`config.mk`:
```
export PLATFORM = ihp-sg13g2
export DESIGN_NAME = adder_error_monitor_flat
export DESIGN_NICKNAME = d
export VERILOG_FILES = /design/src/rtl/adder_eval_pkg.sv /design/src/rtl/adder_eval_if.sv /design/src/rtl/adder_exact_ref.sv /design/src/rtl/adder_error_monitor.sv /design/src/flat_wrapper.sv
export SDC_FILE = /design/constraint.sdc
export NUM_CORES = 1
export LEC_CHECK = 0
export BUFFER_PORTS_ARGS = -buffer_cell sg13g2_buf_2
export CORE_UTILIZATION = 35
export DETAILED_ROUTE_END_ITERATION = 7
export PLACE_DENSITY_LB_ADDON = 0.15
export SETUP_SLACK_MARGIN = 0.3
export SLEW_MARGIN = 20
export SYNTH_ARGS = -nofsm -noshare
export SYNTH_HDL_FRONTEND = slang
export SYNTH_SLANG_ARGS = --single-unit
```
`constraint.sdc`:
```
create_clock -name clk -period 1.8 [get_ports clk]
set_input_delay 0.36 -clock clk [delete_from_list [all_inputs] [get_ports clk]]
set_output_delay 0.36 -clock clk [all_outputs]
set_load 0.01 [all_outputs]
```
`src/rtl/adder_eval_pkg.sv`:
```
// Shared types and width helpers for the approximate-adder error monitor.
// Optional first-failure capture is enabled with FIRST_FAIL_CAPTURE_EN.
package adder_eval_pkg;

    typedef enum logic [1:0] {
        IDLE,
        WAIT,
        SAMPLE,
        DONE
    } state_t;

    localparam int SETTLE_W = 4;

    function automatic int cnt_w(input int n_in);
        return n_in + 1;
    endfunction

    function automatic int sum_w(input int n_in, input int n_out);
        return n_in + n_out;
    endfunction

    function automatic int diff_w(input int n_out);
        return n_out + 1;
    endfunction

endpackage

```
`src/rtl/adder_eval_if.sv`:
```
// Stimulus/response bus between the monitor and the adder under evaluation.
// Optional first-failure capture is enabled with FIRST_FAIL_CAPTURE_EN.
interface adder_eval_if #(
    parameter int N_IN  = 4,
    parameter int N_OUT = 3
);

    logic [N_IN-1:0]  pi_out;
    logic [N_OUT-1:0] po_in;

    modport master (
        output pi_out,
        input  po_in
    );

    modport slave (
        input  pi_out,
        output po_in
    );

endinterface

```
`src/rtl/adder_exact_ref.sv`:
```
// Exact a+b reference; a is the low half of pi, b the high half.
// Optional first-failure capture is enabled with FIRST_FAIL_CAPTURE_EN.
module adder_exact_ref #(
    parameter int N_IN = 4
) (
    input  logic [N_IN-1:0] pi,
    output logic [N_IN/2:0] sum
);

    localparam int H = N_IN / 2;

    assign sum = {1'b0, pi[H-1:0]} + {1'b0, pi[N_IN-1:H]};

endmodule

```
`src/rtl/adder_error_monitor.sv`:
```
// Sweeps all input vectors into an adder and accumulates error metrics.
// Optional first-failure capture is enabled with FIRST_FAIL_CAPTURE_EN.
module adder_error_monitor
    import adder_eval_pkg::*;
#(
    parameter int N_IN   = 4,
    parameter int N_OUT  = 3,
    parameter int SETTLE = 1
) (
    input  logic clk,
    input  logic rst_n,
    input  logic start,
    adder_eval_if.master bus,
    output logic busy,
    output logic done,
    output logic [cnt_w(N_IN)-1:0] err_count,
    output logic [N_OUT-1:0] max_abs_err,
    output logic [sum_w(N_IN, N_OUT)-1:0] sum_abs_err
`ifdef FIRST_FAIL_CAPTURE_EN
    ,
    output logic first_fail_valid,
    output logic [N_IN-1:0] first_fail_vec
`endif
);

    localparam int SW = sum_w(N_IN, N_OUT);
    localparam int DW = diff_w(N_OUT);

    state_t state_q, state_d;

    logic [SETTLE_W-1:0] settle_q, settle_d;
    logic [N_IN-1:0] pi_q;
    logic clear, sample;

    logic [N_IN/2:0] exact;
    logic [DW-1:0] diff;
    logic [N_OUT-1:0] abs_err;

    adder_exact_ref #(
        .N_IN(N_IN)
    ) u_ref (
        .pi (pi_q),
        .sum(exact)
    );

    // Two's-complement difference in one extra bit, then magnitude.
    assign diff = DW'(exact) - DW'(bus.po_in);
    assign abs_err = diff[DW-1] ? N_OUT'(-diff) : N_OUT'(diff);

    assign bus.pi_out = pi_q;
    assign busy = (state_q == WAIT) || (state_q == SAMPLE);
    assign done = (state_q == DONE);

    always_ff @(posedge clk or negedge rst_n) begin
        if (!rst_n) begin
            state_q  <= IDLE;
            settle_q <= '0;
        end else begin
            state_q  <= state_d;
            settle_q <= settle_d;
        end
    end

    always_comb begin
        state_d  = state_q;
        settle_d = settle_q;
        clear    = 1'b0;
        sample   = 1'b0;
        unique case (state_q)
            IDLE, DONE: begin
                if (start) begin
                    state_d  = WAIT;
                    settle_d = '0;
                    clear    = 1'b1;
                end
            end
            WAIT: begin
                if (settle_q == SETTLE_W'(SETTLE - 1)) begin
                    state_d  = SAMPLE;
                    settle_d = '0;
                end else begin
                    settle_d = settle_q + 1'b1;
                end
            end
            SAMPLE: begin
                sample  = 1'b1;
                state_d = (pi_q == '1) ? DONE : WAIT;
            end
            default: state_d = IDLE;
        endcase
    end

    always_ff @(posedge clk or negedge rst_n) begin
        if (!rst_n) begin
            pi_q        <= '0;
            err_count   <= '0;
            max_abs_err <= '0;
            sum_abs_err <= '0;
        end else if (clear) begin
            pi_q        <= '0;
            err_count   <= '0;
            max_abs_err <= '0;
            sum_abs_err <= '0;
        end else if (sample) begin
            if (abs_err != '0) begin
                err_count <= err_count + 1'b1;
            end
            if (abs_err > max_abs_err) begin
                max_abs_err <= abs_err;
            end
            sum_abs_err <= sum_abs_err + SW'(abs_err);
            // The last vector stays on the bus while results are held.
            if (pi_q != '1) begin
                pi_q <= pi_q + 1'b1;
            end
        end
    end

`ifdef FIRST_FAIL_CAPTURE_EN
    always_ff @(posedge clk or negedge rst_n) begin
        if (!rst_n) begin
            first_fail_valid <= 1'b0;
            first_fail_vec   <= '0;
        end else if (clear) begin
            first_fail_valid <= 1'b0;
            first_fail_vec   <= '0;
        end else if (sample && abs_err != '0 && !first_fail_valid) begin
            first_fail_valid <= 1'b1;
            first_fail_vec   <= pi_q;
        end
    end
`endif

endmodule

```
`src/flat_wrapper.sv`:
```
// flat-port wrapper written by rule: the top's interface ports become plain ports
module adder_error_monitor_flat import adder_eval_pkg::*;
#(
    parameter int N_IN   = 4,
    parameter int N_OUT  = 3,
    parameter int SETTLE = 1
)
  (clk, rst_n, start, busy, done, err_count, max_abs_err, sum_abs_err, bus_pi_out, bus_po_in);
  adder_eval_if #(.N_IN(N_IN), .N_OUT(N_OUT)) bus_i ();
  input  logic clk;
  input  logic rst_n;
  input  logic start;
  output logic busy;
  output logic done;
  output logic [cnt_w(N_IN)-1:0] err_count;
  output logic [N_OUT-1:0] max_abs_err;
  output logic [sum_w(N_IN, N_OUT)-1:0] sum_abs_err;
  output wire logic [$bits(bus_i.pi_out)-1:0] bus_pi_out;
  input wire logic [$bits(bus_i.po_in)-1:0] bus_po_in;
  assign bus_pi_out = bus_i.pi_out;
  assign bus_i.po_in = bus_po_in;
  adder_error_monitor #(.N_IN(N_IN), .N_OUT(N_OUT), .SETTLE(SETTLE)) u_core (.clk(clk), .rst_n(rst_n), .start(start), .bus(bus_i), .busy(busy), .done(done), .err_count(err_count), .max_abs_err(max_abs_err), .sum_abs_err(sum_abs_err));
endmodule
```
* Word-level counts from Yosys, hierarchy flattened
Cells that the tools add are included.
Operators by class: $add $sub $neg 7, order comparisons 1, equality and inequality tests 7, muxes and demuxes 22, reductions and logical operators 15
Operator list (number):
- $mux 4 | 5
- $mux 5 | 3
- $mux 7 | 2
- $mux 3 | 4
- $reduce_and 2->1 | 5
- $reduce_bool 2->1 | 5
- $add 4x1->4 const B | 2
- $pmux 4 s2 | 1
- $add 7x3->7 | 1
- $mux 2 | 3
- $pmux 2 s3 | 1
- $add 5x1->5 const B | 1
- $eq 2x2->1 const B | 2
- $eq 4x4->1 const B | 1
- $logic_not 4->1 | 1
- $ne 2x2->1 const B | 2
- $ne 4x4->1 const B | 1
- $sub 3x3->4 | 1
- $add 2x2->3 | 1
- $gt 3x3->1 | 1
- $mux 1 | 3
- $neg 3->3 | 1
- $reduce_bool 3->1 | 1
- $eq 2x1->1 const B | 1
- other kinds (3) | 3
Storage, ports and cells: register bits 25, bits of input ports 6, output and inout port bits 21, logic and storage cells 58

* Depth between registers and ports, before layout
word-level depth 8, gate-level depth with buffers 11, depth with buffers taken out 9

* By module
Synthesis repeated with hierarchy kept, for this count alone.
Second synthesis, totals: cells, all modules 183, area, all modules 2795.8 um^2
By module, submodules not included:
- adder_error_monitor | instances 1, cells an instance 176, area an instance 2721.4 um^2, sequential area each 1224.7 um^2
- adder_exact_ref | instances 1, cells an instance 7, area an instance 74.4 um^2, sequential area each 0.0 um^2

* Least setup slack after synthesis
No wires, ideal clock.
kind input-to-reg, from input bus_po_in[0], to register u_core.sum_abs_err[6], library setup time 0.122 ns, arrival 1.712 ns, path slack -0.033 ns, stages 9, path buffers 0, cell sequence nor2b_2 mux2_1 a221oi_1 a21oi_2 o21ai_1 a221oi_1 or4_2 nor3_2 mux2_1
On the way: longest elaborated chain between the ends 6
Ends and longest elaborated chain:
- from (decl) | line flat_wrapper.sv:19 | input wire logic [$bits(bus_i.po_in)-1:0] bus_po_in;
- $sub 3x3->4 * | line adder_error_monitor.sv:47 | assign diff = DW'(exact) - DW'(bus.po_in);
- $neg 3->3 | line adder_error_monitor.sv:48 | assign abs_err = diff[DW-1] ? N_OUT'(-diff) : N_OUT'(diff);
- $mux 3 * | line adder_error_monitor.sv:48
- $add 7x3->7 * | line adder_error_monitor.sv:111 | sum_abs_err <= sum_abs_err + SW'(abs_err);
- $mux 7 * | line adder_error_monitor.sv:104 | end else if (sample) begin
- $mux 7 * | line adder_error_monitor.sv:99 | end else if (clear) begin
- to (signal assigned) | line adder_error_monitor.sv:111
- to (decl) | line adder_error_monitor.sv:18 | output logic [sum_w(N_IN, N_OUT)-1:0] sum_abs_err
Mark *: on every way between the ends. The rest lies on a longest branch, timed or not. The select of a mux whose other input is x is not followed. A chain may end at the register's enable or synchronous reset.

* Worst setup path in the final report
from input bus_po_in[0], to register u_core.sum_abs_err[5]
Same word-level chain as after synthesis.

==> results.toml <==
[clocking]
clkSinkCount = 25
cts_tree = "done"
cts-root-to-sink-buffers = 2
htreeDepth = 2
clk_latency_ns = 0.19
cts_root_buffer = "buf_4"
path_clk_slew_ns = 0.05
cts_made_buffers = 5

[route]
wl_metal4_um = 112
drtIter0Drc = 97
detail-route-antenna-nets = 0
drt_first_pass_iters = 4
routed_wl_um = 6420
wl_metal3_um = 2790
via_count = 1812
routedWlPerCell_um = 19.8
route.detailed.drc = 0
wl_metal2_um = 3470
detail_route.vias_per_cell = 5.59

[cells_and_area]
fin_nets = 329
antenna_cells = 0
final_cells = 324
drive_above_1_share_pct = 22.5
final_area_um2 = 4180
final_core_util_pct = 46.3
area_growth_pct = 29.4

[logic_synthesis]
synthCells = 217
netlist.area_leader.share_pct = 37.9
ys_ff_latch = 25
ys_seq_area_share_pct = 37.9
synthTopCellsByArea = "dfrbpq_1 (38%), o21ai_1 (7.3%), xnor2_1 (4.9%)"
syn_nets = 223
synthTopCellsByCount = "o21ai_1 (26), dfrbpq_1 (25), nor2_1 (21)"
synth_top_cell_by_area = "dfrbpq_1"
syn_area_per_cell_um2 = 14.9
synthesis.area_um2 = 3230
yosysWarnings = 1
yosysMostFrequentCell = "o21ai_1"
ys_types = 34
synth_ff_type = "dfrbpq_1"

[floorplan]
num_io_pins = 27
die_h_um = 131
die_x_um = 131
fp-row-count = 25
core_area_um2 = 9030
die_area_um2 = 17200
taps = 0
start_util_pct = 35.8

[sta]
tightest_slew_ns = 0.310
fin_crit_ns = 1.86
rsz0062_at_grt = "yes"
layout_setup_ws_ns = -0.0648
setup_tns_ns = -0.155
holdWs_ns = 0.300
final.period_utilization_pct = 104
drv_slew = 0
relSlewSlack_pct = 87.6
finClkSkew_ns = 0.00545
final-hold-violation-count = 0
drv_fanout = 0
setup_viol = 3
max_freq_mhz = 536

[setup_path]
worstPathRequired_ns = 1.86
path_cells = "buf_16 > nor2b_2 > mux2_1 > a221oi_1 > a21oi_2 > o21ai_1 > a221oi_1 > or4_2 > buf_8 > o21ai_1 > a21oi_1"
cpPeakStageDelay_ns = 0.29
start_kind = "input pin"
critPathSlowestCell = "or4_2"
crit_path_end_kind = "flip-flop"
crit_arrival_ns = 1.93
critPathKind = "input pin to flip-flop"
worst-path-max-fanout = 5

[placed_design]
dp_hpwl_um = 4950
dpl.cell_count = 295
portBuffers = 26
placed_cell_area_um2 = 3790
place_worst_setup_slack_ns = -0.238
gp_congestion = 0.465

[grt]
grt_use_total_pct = 5.34
grt_pass1_wl_um = 10700
grt_overflow_total = 0
antenna_found_initial = 0
grt_start_max_net_pins = 9
grt_pass1_vias = 1846

[power]
finalPower_mw = 2.35
power_density_nw_per_um2 = 563
vdd_drop_max_mv = 4.99
power_leakage_nw = 321

[min_path]
hold_class = "flip-flop to flip-flop"

[run]
cap_viol_max_count = 0

[run_status]
violations = "setup timing"
status = "complete, but fails checks"
## final timing paths
| check | end | cells past startpoint | start | slack (ns) |
|---|---|---|---|---|
| max | u_core.sum_abs_err[5] | 11 | bus_po_in[0] | -0.06 |
| min | u_core.settle_q[3] | 1 | u_core.settle_q[3] | 0.30 |
| max reg2reg | u_core.sum_abs_err[5] | 10 | u_core.bus.pi_out[2] | -0.03 |
| min reg2reg | u_core.settle_q[3] | 1 | u_core.settle_q[3] | 0.30 |
| max in group asynchronous | u_core.bus.pi_out[1] | 2 | rst_n | 1.11 |
| min in group asynchronous | u_core.err_count[2] | 1 | rst_n | 0.41 |
## area by class of cell
cell class / instances / area (um^2)
flip-flops and latches: 25 / 1230
fillers: 571 / 4850
multi-input cells: 170 / 1830
clock inverters: 3 / 16.3
inverters: 13 / 74.4
repair buffers: 108 / 960
clock buffers: 5 / 72.6
## critical path: cells and delay by family
kind	cells	cell delay, ns
multiplexers	1	0.18
AND/OR/NAND/NOR	2	0.43
buffers and inverters	2	0.14
AO/OA/AOI/OAI	6	0.82
## where the power goes
group / switching [mW] / internal (mW)
clock: 0.121 / 0.108
combinational: 0.562 / 0.527
sequential: 0.0969 / 0.939
## logic make-up after synthesis
family	after synthesis	synth area share (%)
compound gates	55	17.4
xor+xnor	15	6.74
buf+inv	22	7.19
flops	25	37.9
mux	8	4.60
simple gates	92	26.2
## state kept, by name, indices dropped and copies added (netlist names)
signal / count
u_core.sum_abs_err: 7
u_core.max_abs_err: 3
u_core.err_count: 5
u_core.bus.pi_out: 4
u_core.state_q: 2
u_core.settle_q: 4
## repair_timing
action | CTS | global route
setup buffers | 16 | 5
gates cloned | 0 | 0
setup endpoints to repair | 13 | 13
gates resized for setup | 13 | 10
pin swaps | 11 | 11
hold buffers | 0 | 0
## layout by cell type, fill, tap and decap left out, types with 5 or more instances in the layout
master    netlist  routed
nand2_1        10      10
buf_1           2      64
a221oi_1        6       6
nand3_1        10      10
buf_2           3      37
nor3_1          7       6
a21o_1          5       5
nand4_1         5       5
xnor2_1        11      11
nand2b_1        5       5
o21ai_1        26      26
mux2_1          6       6
inv_1          11      14
buf_4           0       8
dfrbpq_1       25      22
nor2_1         21      18
nor2b_1        12      12
a21oi_1        15      13
## layer usage
metal | share of wire, % | global-route usage, % | vias to the layer above
Metal5 | 0.56 | 0 | -
Metal1 | - | - | 998
Metal4 | 1.7 | 0 | 3
Metal2 | 54 | 13.5 | 785
Metal3 | 44 | 8.46 | 26
Note: power is estimated with default switching activity, not from simulation.
